`config.mk`:
```
export PLATFORM = ihp-sg13g2
export DESIGN_NAME = iserdes_sdr
export DESIGN_NICKNAME = d
export VERILOG_FILES = /design/src/rtl/xil_prim_pkg.sv /design/src/rtl/iserdes_sdr_align.sv /design/src/rtl/iserdes_sdr.sv
export SDC_FILE = /design/constraint.sdc
export NUM_CORES = 1
export LEC_CHECK = 0
export BUFFER_PORTS_ARGS = -buffer_cell sg13g2_buf_2
export CAP_MARGIN = 20
export CORE_AREA = 20 20 83 86
export DETAILED_ROUTE_END_ITERATION = 10
export DIE_AREA = 0 0 103 106
export MAX_ROUTING_LAYER = Metal4
export PLACE_DENSITY = 0.65
export SLEW_MARGIN = 15
export SYNTH_ARGS = -nofsm -noshare
export SYNTH_HDL_FRONTEND = slang
export SYNTH_SLANG_ARGS = --single-unit
```
`constraint.sdc`:
```
create_clock -name CLK -period 0.9 [get_ports CLK]
set_input_delay 0.18 -clock CLK [delete_from_list [all_inputs] [get_ports CLK]]
set_output_delay 0.18 -clock CLK [all_outputs]
set_load 0.005 [all_outputs]
```
`src/rtl/xil_prim_pkg.sv`:
```
// rtl/xil_prim_pkg.sv - shared primitive types: iserdes aligner state encoding and lock threshold
package xil_prim_pkg;

  typedef enum logic [1:0] {
    AL_HUNT   = 2'd0,
    AL_SLIP   = 2'd1,
    AL_WAIT   = 2'd2,
    AL_LOCKED = 2'd3
  } align_state_e;

  localparam int ALIGN_MATCHES = 4;
  localparam int ALIGN_CNT_W   = $clog2(ALIGN_MATCHES);

endpackage

```
`src/rtl/iserdes_sdr_align.sv`:
```
// rtl/iserdes_sdr_align.sv - training-word aligner; slips the deserializer until TRAIN_PATTERN repeats
module iserdes_sdr_align
  import xil_prim_pkg::*;
#(
  parameter int         DATA_WIDTH    = 8,
  parameter logic [7:0] TRAIN_PATTERN = 8'h5C
) (
  input  logic                  clk_i,
  input  logic                  rst_i,
  input  logic                  ce_i,
  input  logic [DATA_WIDTH-1:0] q_i,
  input  logic                  q_valid_i,
  input  logic                  slip_block_i,
  output logic                  slip_o,
  output logic                  aligned_o
);

  align_state_e             state_q, state_d;
  logic [ALIGN_CNT_W-1:0]   match_q, match_d;

  always_ff @(posedge clk_i or posedge rst_i) begin
    if (rst_i) begin
      state_q <= AL_HUNT;
      match_q <= '0;
    end else begin
      state_q <= state_d;
      match_q <= match_d;
    end
  end

  always_comb begin
    state_d   = state_q;
    match_d   = match_q;
    slip_o    = 1'b0;
    aligned_o = 1'b0;
    unique case (state_q)
      AL_HUNT: begin
        if (q_valid_i) begin
          if (q_i == TRAIN_PATTERN[DATA_WIDTH-1:0]) begin
            if (match_q == ALIGN_CNT_W'(ALIGN_MATCHES - 1)) state_d = AL_LOCKED;
            else                                            match_d = match_q + 1'b1;
          end else begin
            match_d = '0;
            state_d = AL_SLIP;
          end
        end
      end
      // Hold the pulse until an enabled edge can actually take it.
      AL_SLIP: begin
        slip_o = 1'b1;
        if (ce_i) state_d = AL_WAIT;
      end
      AL_WAIT: begin
        if (!slip_block_i) state_d = AL_HUNT;
      end
      AL_LOCKED: aligned_o = 1'b1;
      default:   state_d = AL_HUNT;
    endcase
  end

endmodule

```
`src/rtl/iserdes_sdr.sv`:
```
// rtl/iserdes_sdr.sv - SDR serial-to-parallel deserializer with bitslip; ISERDES_SDR_ALIGN_EN adds the training aligner
module iserdes_sdr #(
  parameter int         DATA_WIDTH    = 8,
  parameter logic [7:0] INIT_Q        = 8'h00,
  parameter logic [7:0] TRAIN_PATTERN = 8'h5C
) (
  input  logic                  CLK,
  input  logic                  RST,
  input  logic                  CE,
  input  logic                  D,
  input  logic                  BITSLIP,
  output logic [DATA_WIDTH-1:0] Q,
  output logic                  Q_VALID,
  output logic                  ALIGNED
);

  localparam int            CW   = $clog2(DATA_WIDTH);
  localparam logic [CW-1:0] LAST = CW'(DATA_WIDTH - 1);

  logic [DATA_WIDTH-1:0] shift_q, shift_d;
  logic [DATA_WIDTH-1:0] q_q, q_d;
  logic [CW-1:0]         cnt_q, cnt_d;
  logic                  valid_q, valid_d;
  logic                  block_q, block_d;
  logic                  seen_q, seen_d;
  logic                  align_slip;
  logic                  slip_take;

`ifdef ISERDES_SDR_ALIGN_EN
  iserdes_sdr_align #(
    .DATA_WIDTH    (DATA_WIDTH),
    .TRAIN_PATTERN (TRAIN_PATTERN)
  ) u_align (
    .clk_i        (CLK),
    .rst_i        (RST),
    .ce_i         (CE),
    .q_i          (q_q),
    .q_valid_i    (valid_q),
    .slip_block_i (block_q),
    .slip_o       (align_slip),
    .aligned_o    (ALIGNED)
  );
`else
  // The training word is only consumed by the aligner.
  logic unused_train;
  assign unused_train = ^TRAIN_PATTERN;
  assign align_slip   = 1'b0;
  assign ALIGNED      = 1'b0;
`endif

  always_comb begin
    shift_d   = shift_q;
    cnt_d     = cnt_q;
    q_d       = q_q;
    valid_d   = 1'b0;
    block_d   = block_q;
    seen_d    = seen_q;
    slip_take = (BITSLIP | align_slip) & ~block_q;
    if (CE) begin
      shift_d = {shift_q[DATA_WIDTH-2:0], D};
      if (slip_take) begin
        block_d = 1'b1;
        seen_d  = 1'b0;
      end else if (cnt_q == LAST) begin
        cnt_d   = '0;
        q_d     = {shift_q[DATA_WIDTH-2:0], D};
        valid_d = 1'b1;
        // Block releases on the second emitted word after a slip.
        if (block_q) begin
          seen_d = ~seen_q;
          if (seen_q) block_d = 1'b0;
        end
      end else begin
        cnt_d = cnt_q + 1'b1;
      end
    end
  end

  always_ff @(posedge CLK or posedge RST) begin
    if (RST) begin
      shift_q <= '0;
      cnt_q   <= '0;
      q_q     <= INIT_Q[DATA_WIDTH-1:0];
      valid_q <= 1'b0;
      block_q <= 1'b0;
      seen_q  <= 1'b0;
    end else begin
      shift_q <= shift_d;
      cnt_q   <= cnt_d;
      q_q     <= q_d;
      valid_q <= valid_d;
      block_q <= block_d;
      seen_q  <= seen_d;
    end
  end

  assign Q       = q_q;
  assign Q_VALID = valid_q;

endmodule

```
; ---- Word level (Yosys, flattened, before mapping)
; Cells that the tools add are included.
[classes]
n_addsub = 1
reduce_logical = 6
n_bitwise = 4
eq_ne = 1
n_mux = 11
[ops]
columns = cell, n
row1 = 2-to-1 mux 1 bit, 10
row2 = AND reduction 3 bit, 2
row3 = AND reduction 2 bit, 2
row4 = nonzero test 2 bit, 2
row5 = "adder 3 x 1 -> 3 bit, second input constant", 1
row6 = "equality test 3 bit, second input constant", 1
row7 = 2-to-1 mux 3 bit, 1
row8 = inverter 1 bit, 3
row9 = AND 1 bit, 1
[totals]
ff_bits = 21
in_bits = 5

; ---- Logic depth before layout (Yosys ltp)
; Gate-level depths: netlist of run 1.
[depth]
depth_word = 4
mapped_depth = 4

; ---- Worst setup path before layout of run 1
; No wires, ideal clock.
[synth_timing]
path_type = flip-flop to flip-flop
startpoint = register cnt_q[1]
endpoint = register q_q[1] (netlist: Q[1])
arrival_time_ps = 678
n_path_buf = 1
setup_slack_ps = 100
setup_time_ps = 122
path_stages_with_launch = 5
cell_sequence = dfrbpq_1 > nand4_1 > nor2b_2 > buf_8 > mux2_1
[synth_via]
elab_chain_len = 2
[synth_rtl]
columns = item, line_no
row1 = start: declaration, iserdes_sdr.sv:22  ; logic [CW-1:0] cnt_q, cnt_d;
row2 = start signal: assignment, iserdes_sdr.sv:89  ; cnt_q <= cnt_d;
row3 = equality test 3 bit, iserdes_sdr.sv:64  ; end else if (cnt_q == LAST) begin
row4 = AND reduction 3 bit (no source line), n/a
row5 = end signal: assignment, iserdes_sdr.sv:83  ; q_q <= INIT_Q[DATA_WIDTH-1:0];
row6 = end signal: assignment, iserdes_sdr.sv:90  ; q_q <= q_d;
row7 = end: declaration, iserdes_sdr.sv:21  ; logic [DATA_WIDTH-1:0] q_q, q_d;
; No other way between the ends.
; A chain may end at the register's enable or synchronous reset.

; ---- Worst setup path in the final report of run 1
[layout_timing]
startpoint = register cnt_q[0]
endpoint = register q_q[2] (netlist: Q[2])
; The elaborated chain is that of the path after synthesis.

==> flow_metrics.env, run 1 <==
export IMPL_outcome="completed"
export IMPL_p_sw_share_pct=18.4
export IMPL_worstMarginPinSlew_ps=214
export IMPL_synth_area_leader_cell="dfrbpq_1"
export IMPL_setup_tns_ps=0
export IMPL_nWellTaps=0
export IMPL_coreArea_um2=3770
export IMPL_critPathRequiredTime_ps=980
export IMPL_end_kind="register"
export IMPL_fin_nets=91
export IMPL_vias_per_cell=5.52
export IMPL_syn_num_nets=63
export IMPL_synth_simple_area_share_pct=6.21
export IMPL_final_common_cell="dfrbpq_1"
export IMPL_postRouteAntennaNets=0
export IMPL_post_cts_setup_buffers=0
export IMPL_cts_root_buf="buf_2"
export IMPL_setup_viol=0
export IMPL_cts_buffers=5
export IMPL_fin_util_pct=46.5
export IMPL_antenna_found_initial=0
export IMPL_cts_resized=0
export IMPL_synthXorXnorAreaFrac_pct=2.86
export IMPL_drtIter0Drc=22
export IMPL_leakage_uw=0.135
export IMPL_drive_above_1_share_pct=23.0
export IMPL_syn_to_final_growth_pct=15.5
export IMPL_skew_ps=5.30
export IMPL_clockBufferDepth=2
export IMPL_yosysSeqAreaShare_pct=67.7
export IMPL_fin_crit_sh_pct=92.0
export IMPL_fin_hold_ws_ps=176
export IMPL_multi_input_area_um2=428
export IMPL_fp_dieW_um=103
export IMPL_dr_total_vias=480
export IMPL_start_util_pct=40.3
export IMPL_netlist_area_um2=1520
export IMPL_synthMuxAreaShare_pct=17.9
export IMPL_clock_fmax_mhz=1210
export IMPL_hold_violations=0
export IMPL_drv_fanout=0
export IMPL_die_height_um=106
export IMPL_powerDensity_nw_per_um2=1540
export IMPL_maxSlewHeadroom_pct=91.5
export IMPL_power_frac_clock_pct=11.7
export IMPL_ys_types=16
export IMPL_antennaDiodeCount=0
export IMPL_gp_congestion=0.601
export IMPL_crit_type="reg -> reg"
export IMPL_cts_sinks=21
export IMPL_drt_total_wl_um=2050
export IMPL_grt_max_degree=9
export IMPL_grt_pass1_wl_um=3260
export IMPL_syn_area_per_cell_um2=26.2
export IMPL_drc=0
export IMPL_crit_fanout=8
export IMPL_synth_comb_area_leader="multiplexers"
export IMPL_ys_ff_latch=21
export IMPL_cts_tree="done"
export IMPL_seqCellArea_um2=1030
export IMPL_synth_top_area_share_pct=67.7
export IMPL_p_switching_uw=498
export IMPL_final_area_um2=1760
export IMPL_drt_pass1_iter_count=2
export IMPL_power_frac_comb_pct=19.5
export IMPL_grtUsageTotal_pct=4.22
export IMPL_ir_drop_mv=6.83
export IMPL_cap_violations=0
export IMPL_grt_pass1_vias=544
export IMPL_cts_hold_buf=0
export IMPL_htree_levels=2
export IMPL_cp_start_kind="register"
export IMPL_worstPathArrival_ps=910
export IMPL_place_area_um2=1690
export IMPL_final_cell_mix="21 x dfrbpq_1, 18 x buf_2, 15 x mux2_1"
export IMPL_synth_area_top_cells="dfrbpq_1 68%, mux2_1 18%, xnor2_1 2.9%"
export IMPL_min_path_type="in -> reg"
export IMPL_clk_latency_ps=190
export IMPL_portBuffers=13
export IMPL_rsz0062_at_grt="true"
export IMPL_n_fill_cell=221
export IMPL_internal_power_uw=2210
export IMPL_grt_overflow_total=0
export IMPL_synth_compound_area_share_pct=1.19
export IMPL_dieArea_um2=10900
export IMPL_ios=15
export IMPL_fin_crit_ps=828
export IMPL_synth_cells=58
export IMPL_finalPower_uw=2710
export IMPL_cts_clk_slew_worst_paths_ps=70
export IMPL_rows=16
export IMPL_dp_hpwl_um=1540
export IMPL_synth_warnings=1
export IMPL_wl_per_cell_um=23.5
export IMPL_p_seq_share_pct=68.7
export IMPL_maxSlewViolCount=0
[flip-flops by register name (all words and copies together), names as in the netlist]
signal and flops:
seen_q 1, Q 8, shift_q 7, block_q 1, cnt_q 3, Q_VALID 1
[worst max-delay path, stage by stage (launching register included)]
cell	delay, ps
dfrbpq_1	200
nand4_1	160
nor2b_2	100
buf_8	110
mux2_1	150
[final timing paths]
kind | endpoint | startpoint | slack (ps) | cells after the start
worst max-delay path | Q[2] | cnt_q[0] | 70 | 4
worst min-delay path | shift_q[0] | D | 180 | 2
worst min register to register | cnt_q[2] | cnt_q[2] | 300 | 1
max in group asynchronous | Q[7] | RST | 400 | 3
worst max register to register | Q[2] | cnt_q[0] | 70 | 4
min in group asynchronous | shift_q[6] | RST | 220 | 2
[cells in the mapped netlist, drive strengths merged]
cell    number
buf          3
dfrbpq      21
inv          3
nand4        2
nor2b        1
nand3        1
nand2        2
mux2        15
nor3         2
a21oi        2
xnor2        3
tielo        1
and2         1
nand2b       1
[cells by family after synthesis]
group	count (synthesis)
compound gates	2
mux	15
other cells	1
simple gates	10
xor+xnor	3
buf+inv	6
flops	21
[power groups by stage]
stage                     logic, µW  clock network (µW)  registers (µW)
final                           529                 318            1860
after global routing            589                 369            1890
after CTS                       549                 331            1870
after detailed placement        546                   0            1890
after global placement          535                   0            1880
after floorplan                 310                   0            1870
[routing by layer]
| layer | track usage, % | wire length, µm | vias up |
|---|---|---|---|
| Metal5 | - | 0 | - |
| Metal4 | 0 | 3 | 0 |
| Metal3 | 4.87 | 935 | 2 |
| Metal2 | 7.54 | 1110 | 211 |
| Metal1 | - | - | 267 |
[area by class of cell]
cell class / count / share of cell area, %
flip-flops and latches: 21 / 58.6
multi-input cells: 30 / 24.4
repair buffers: 24 / 12.2
clock buffers: 5 / 2.58
clock inverters: 3 / 0.930
inverters: 3 / 0.930
tie cells: 1 / 0.413
[metrics by stage]
stage | cells | setup WS (ps)
after global routing | 87 | -0.866
final | 87 | 71.8
after CTS | 87 | 47.7
after detailed placement | 79 | 8.97
after global placement | 79 | 9.21
after floorplan | 58 | 99.8
(Power assumes the default switching activity.)
==> run 2: changes to the inputs <==
Settings changed: CORE_AREA 20 20 83 86 to 24 24 87 90, DIE_AREA 0 0 103 106 to 0 0 111 114, PLACE_DENSITY 0.65 to 0.67.
==> run 2 against run 1 <==
  * Register-to-register slack about the same
  * Critical path depth unchanged
  * Clock-buffer cell count unchanged
  * Clock skew down 2.8 ps
  * Worst hold slack better by 8.4 ps
  * Flip-flop and latch count unchanged
  * Die area up 16%
  * Largest power group unchanged
==> flow_metrics.env, run 2 (synthesis gave the netlist of run 1 again) <==
export IMPL_outcome="completed"
export IMPL_coreArea_um2=3800
export IMPL_r2r_slack_ps=80
export IMPL_max_stage_delay_ps=210
export IMPL_drive_above_1_share_pct=23.0
export IMPL_rows=16
export IMPL_dr_total_vias=458
export IMPL_ios=15
export IMPL_hold_path_depth=2
export IMPL_drc=0
export IMPL_cts_tree="done"
export IMPL_grtUsageTotal_pct=3.56
export IMPL_maxSlewViolCount=0
export IMPL_worstHoldStart="D"
export IMPL_fin_util_pct=46.2
export IMPL_nWellTaps=0
export IMPL_htree_levels=2
export IMPL_setup_viol=0
export IMPL_end_kind="register"
export IMPL_cts_buffers=5
export IMPL_cts_hold_buf=0
export IMPL_final_common_cell="dfrbpq_1"
export IMPL_final_cell_mix="21 x dfrbpq_1, 18 x buf_2, 15 x mux2_1"
export IMPL_antenna_found_initial=0
export IMPL_grt_pass1_wl_um=3300
export IMPL_cap_violations=0
export IMPL_n_fill_cell=236
export IMPL_r2r_end="Q[3]"
export IMPL_drv_fanout=0
export IMPL_critPathRequiredTime_ps=980
export IMPL_cp_num_buf_inv=1
export IMPL_powerDensity_nw_per_um2=1540
export IMPL_min_path_type="in -> reg"
export IMPL_skew_ps=2.48
export IMPL_crit_fanout=8
export IMPL_fin_crit_ps=825
export IMPL_drt_pass1_iter_count=3
export IMPL_worst_r2r_path_depth=4
export IMPL_dieArea_um2=12700
export IMPL_grt_pass1_vias=527
export IMPL_wl_metal4_um=0
export IMPL_grt_max_degree=9
export IMPL_crit_type="reg -> reg"
export IMPL_dp_hpwl_um=1570
export IMPL_drtIter0Drc=34
export IMPL_die_height_um=114
export IMPL_fin_nets=91
export IMPL_worstReg2RegStart="cnt_q[2]"
export IMPL_fp_dieW_um=111
export IMPL_crit_family="simple AND/OR/NAND/NOR gates"
export IMPL_grt_overflow_total=0
export IMPL_clk_latency_ps=190
export IMPL_clockBufferDepth=2
export IMPL_wl_metal3_um=953
export IMPL_rsz0062_at_grt="false"
export IMPL_leakage_uw=0.134
export IMPL_fin_crit_sh_pct=91.7
export IMPL_hold_path_end="Q[0]"
export IMPL_worstMarginPinSlew_ps=211
export IMPL_setup_tns_ps=0
export IMPL_antennaDiodeCount=0
export IMPL_largest_register_ffs=8
export IMPL_wl_per_cell_um=22.8
export IMPL_postRouteAntennaNets=0
export IMPL_syn_to_final_growth_pct=15.5
export IMPL_cts_resized=0
export IMPL_portBuffers=13
export IMPL_drt_total_wl_um=1990
export IMPL_wl_metal2_um=1030
export IMPL_vias_per_cell=5.26
export IMPL_clock_fmax_mhz=1210
export IMPL_hold_violations=0
export IMPL_cts_clk_slew_worst_paths_ps=60
export IMPL_path_cells="nand4_1 > nor2b_2 > buf_8 > mux2_1"
export IMPL_cts_sinks=21
export IMPL_gp_congestion=0.590
export IMPL_cts_root_buf="buf_2"
export IMPL_cp_slowest_cell="dfrbpq_1"
export IMPL_cp_start_kind="register"
export IMPL_ir_drop_mv=3.01
export IMPL_maxSlewHeadroom_pct=91.6
export IMPL_start_util_pct=40.0
export IMPL_worstPathArrival_ps=900
[run 2: cell counts in the layout (fill, tap and decap cells not counted)]
Identical to the previous run, type by type.
[run 2: area by class of cell]
| type | count | area (µm²) | share of cell area, % |
|---|---|---|---|
| sequential | 21 | 1030 | 58.6 |
| multi-input combinational | 30 | 428 | 24.4 |
| timing repair buffer | 24 | 214 | 12.2 |
| clock buffer | 5 | 45.4 | 2.58 |
| clock inverter | 3 | 16.3 | 0.930 |
| inverter | 3 | 16.3 | 0.930 |
| tie | 1 | 7.26 | 0.413 |
[run 2: power breakdown]
part	total, µW	switching, µW	internal [µW]
clock	308	187	121
combinational	528	181	347
sequential	1870	122	1740
[run 2: worst register-to-register path, stage by stage, from the launching register on]
cell and delay, ps:
dfrbpq_1 210, nand4_1 140, nor2b_2 100, buf_8 110, mux2_1 150
[run 2: routing by layer]
metal	track usage, %	part of all wire [%]	vias to the layer above
Metal4	0	0	0
Metal3	4.40	48	0
Metal1	-	-	269
Metal5	-	0	-
Metal2	5.98	52	189
[run 2: worst max-delay path by stage]
stage             start  cells after the start  slack (ps)    endpoint
5_1_grt        cnt_q[0]                      4          10        Q[3]
6_report       cnt_q[2]                      4          80        Q[3]
3_3_place_gp         CE                      4          30  shift_q[0]
4_1_cts        cnt_q[2]                      4          30        Q[3]
3_5_place_dp         CE                      5          20        Q[0]
2_1_floorplan  cnt_q[1]                      4         100        Q[1]
[run 2: stage by stage]
stage	instance area (µm²)	hold slack, ps	power, µW	cells	worst slack [ps]
CTS	1760	179	2740	87	34.5
global route	1760	171	2860	87	10.7
global placement	1690	279	2420	79	33.3
floorplan	1520	261	2180	58	99.8
finish	1760	185	2700	87	75.0
detailed placement	1690	286	2440	79	16.1
[run 2: timing repair]
action,4_1_cts,5_1_grt
setup buffers,0,0
endpoints found under the setup margin,0,5
endpoints found under the hold margin,0,0
==> run 3: changes to the inputs <==
Settings changed: GPL_TIMING_DRIVEN set to 0.
==> run 3 against run 2 <==
  * The run now ends with negative setup slack unresolved
  * Sequential power hardly changed
  * Worst setup slack worse by 85 ps
  * Power rose by 2.3%
  * Sequential share of layout area is 1.6 points lower
  * Via count grew 7.9%
  * Global-route usage up 0.21 points
  * Routed wire length is 11% higher
  * Critical path type unchanged
  * Largest cell class unchanged
  * Highest routed layer is now Metal4
==> flow_metrics.env, run 3 (synthesis gave the netlist of run 1 again) <==
export IMPL_maxSlewHeadroom_pct=90.9
export IMPL_cts_root_buf="buf_2"
export IMPL_cp_start_kind="register"
export IMPL_min_path_type="in -> reg"
export IMPL_drtIter0Drc=23
export IMPL_r2r_end="Q[1]"
export IMPL_dr_total_vias=494
export IMPL_setup_viol=2
export IMPL_largest_register_ffs=8
export IMPL_final_cell_mix="20 x buf_2, 18 x dfrbpq_1, 15 x mux2_1"
export IMPL_grtUsageTotal_pct=3.77
export IMPL_fin_hold_ws_ps=195
export IMPL_finalWorstSetupSlack_ps=-10.0
export IMPL_leakage_uw=0.133
export IMPL_cts_clk_slew_worst_paths_ps=60
export IMPL_finalPower_uw=2760
export IMPL_startpoint="cnt_q[1]"
export IMPL_dp_cells=77
export IMPL_powerDensity_nw_per_um2=1520
export IMPL_skew_ps=5.53
export IMPL_antennaDiodeCount=0
export IMPL_worstMarginPinSlew_ps=229
export IMPL_drt_pass1_iter_count=2
export IMPL_max_stage_delay_ps=210
export IMPL_final_common_cell="buf_2"
export IMPL_crit_type="reg -> reg"
export IMPL_cp_num_buf_inv=2
export IMPL_grt_overflow_total=0
export IMPL_drt_total_wl_um=2210
export IMPL_end_kind="register"
export IMPL_outcome="finished, violations left"
export IMPL_cp_slowest_cell="dfrbpq_2"
export IMPL_fin_nets=96
export IMPL_rsz0062_at_grt="true"
export IMPL_syn_to_final_growth_pct=19.5
export IMPL_wl_per_cell_um=24.0
export IMPL_drv_fanout=0
export IMPL_worstPathArrival_ps=990
export IMPL_path_depth=5
export IMPL_cp_endpoint="Q[1]"
export IMPL_cts_tree="done"
export IMPL_worst_r2r_path_depth=5
export IMPL_fin_crit_sh_pct=101
export IMPL_postRouteAntennaNets=0
export IMPL_vias_per_cell=5.37
export IMPL_start_util_pct=40.0
export IMPL_htree_levels=2
export IMPL_finalNonFillerCells=92
export IMPL_grt_pass1_vias=518
export IMPL_cts_sinks=21
export IMPL_post_place_ws_ps=-281
export IMPL_clockBufferDepth=2
export IMPL_nWellTaps=0
export IMPL_r2r_slack_ps=-10
export IMPL_worstReg2RegStart="cnt_q[1]"
export IMPL_rows=16
export IMPL_cts_buffers=5
export IMPL_drc=0
export IMPL_grt_max_degree=9
export IMPL_crit_family="simple AND/OR/NAND/NOR gates"
export IMPL_violations="negative setup slack"
export IMPL_clock_fmax_mhz=1100
export IMPL_critPathRequiredTime_ps=980
export IMPL_coreArea_um2=3800
export IMPL_ir_drop_mv=7.05
export IMPL_dieArea_um2=12700
export IMPL_antenna_found_initial=0
export IMPL_grt_pass1_wl_um=3420
export IMPL_hold_violations=0
export IMPL_path_cells="nand4_1 > buf_1 > nor2b_2 > buf_8 > mux2_1"
export IMPL_fin_crit_ps=910
export IMPL_ios=15
export IMPL_clk_latency_ps=190
export IMPL_crit_fanout=8
export IMPL_dp_hpwl_um=1570
export IMPL_maxSlewViolCount=0
export IMPL_drive_above_1_share_pct=29.3
export IMPL_cap_violations=0
export IMPL_gp_congestion=0.588
export IMPL_fp_dieW_um=111
export IMPL_fin_util_pct=47.8
export IMPL_die_height_um=114
export IMPL_portBuffers=13
run 3: changes by cell type in the layout (fill, tap and decap cells not counted):
cell / delta
nor3_2: +2
dfrbpq_2: +3
buf_1: +3
buf_2: +2
nor3_1: -2
dfrbpq_1: -3
run 3: stage by stage:
stage | TNS, ps | instance area [µm²]
after global placement | -710 | 1640
after CTS | -1.11 | 1830
final | -12.8 | 1820
after detailed placement | -2080 | 1680
after global routing | -542 | 1820
after floorplan | 0 | 1520
run 3: area by class of cell:
| cell class | instances | area, µm² |
|---|---|---|
| clock buffer | 5 | 45.4 |
| inverter | 3 | 16.3 |
| buffer | 2 | 16.3 |
| timing repair buffer | 27 | 238 |
| multi-input combinational | 30 | 443 |
| sequential | 21 | 1030 |
| clock inverter | 3 | 16.3 |
| tie | 1 | 7.26 |
| fill | 227 | 1990 |
run 3: where the power goes:
part	internal, µW	switching, µW
combinational	370	202
clock	121	191
sequential	1760	123
run 3: worst min path at each step:
stage / startpoint / to / slack, ps / cells after the start
finish: BITSLIP / block_q / 200 / 3
global route: BITSLIP / block_q / 170 / 3
CTS: BITSLIP / block_q / 180 / 3
detailed placement: cnt_q[2] / cnt_q[2] / 280 / 1
global placement: cnt_q[2] / cnt_q[2] / 280 / 1
floorplan: cnt_q[2] / cnt_q[2] / 260 / 1
run 3: worst min-delay path, cell delays in order:
cell	delay (ps)
buf_2	60
nand2_1	50
a21oi_1	60
run 3: metal layers:
layer	share of wire, %	track usage, %	wire [µm]
Metal5	0	-	0
Metal2	53	6.59	1170
Metal4	0.45	0	10
Metal3	47	4.46	1030
run 3: timing repair:
action,in CTS,in global routing
hold buffers,0,0
endpoints found under the hold margin,0,0
endpoints found under the setup margin,8,9
pin swaps,2,3
resized for setup,9,1
setup buffers,6,4
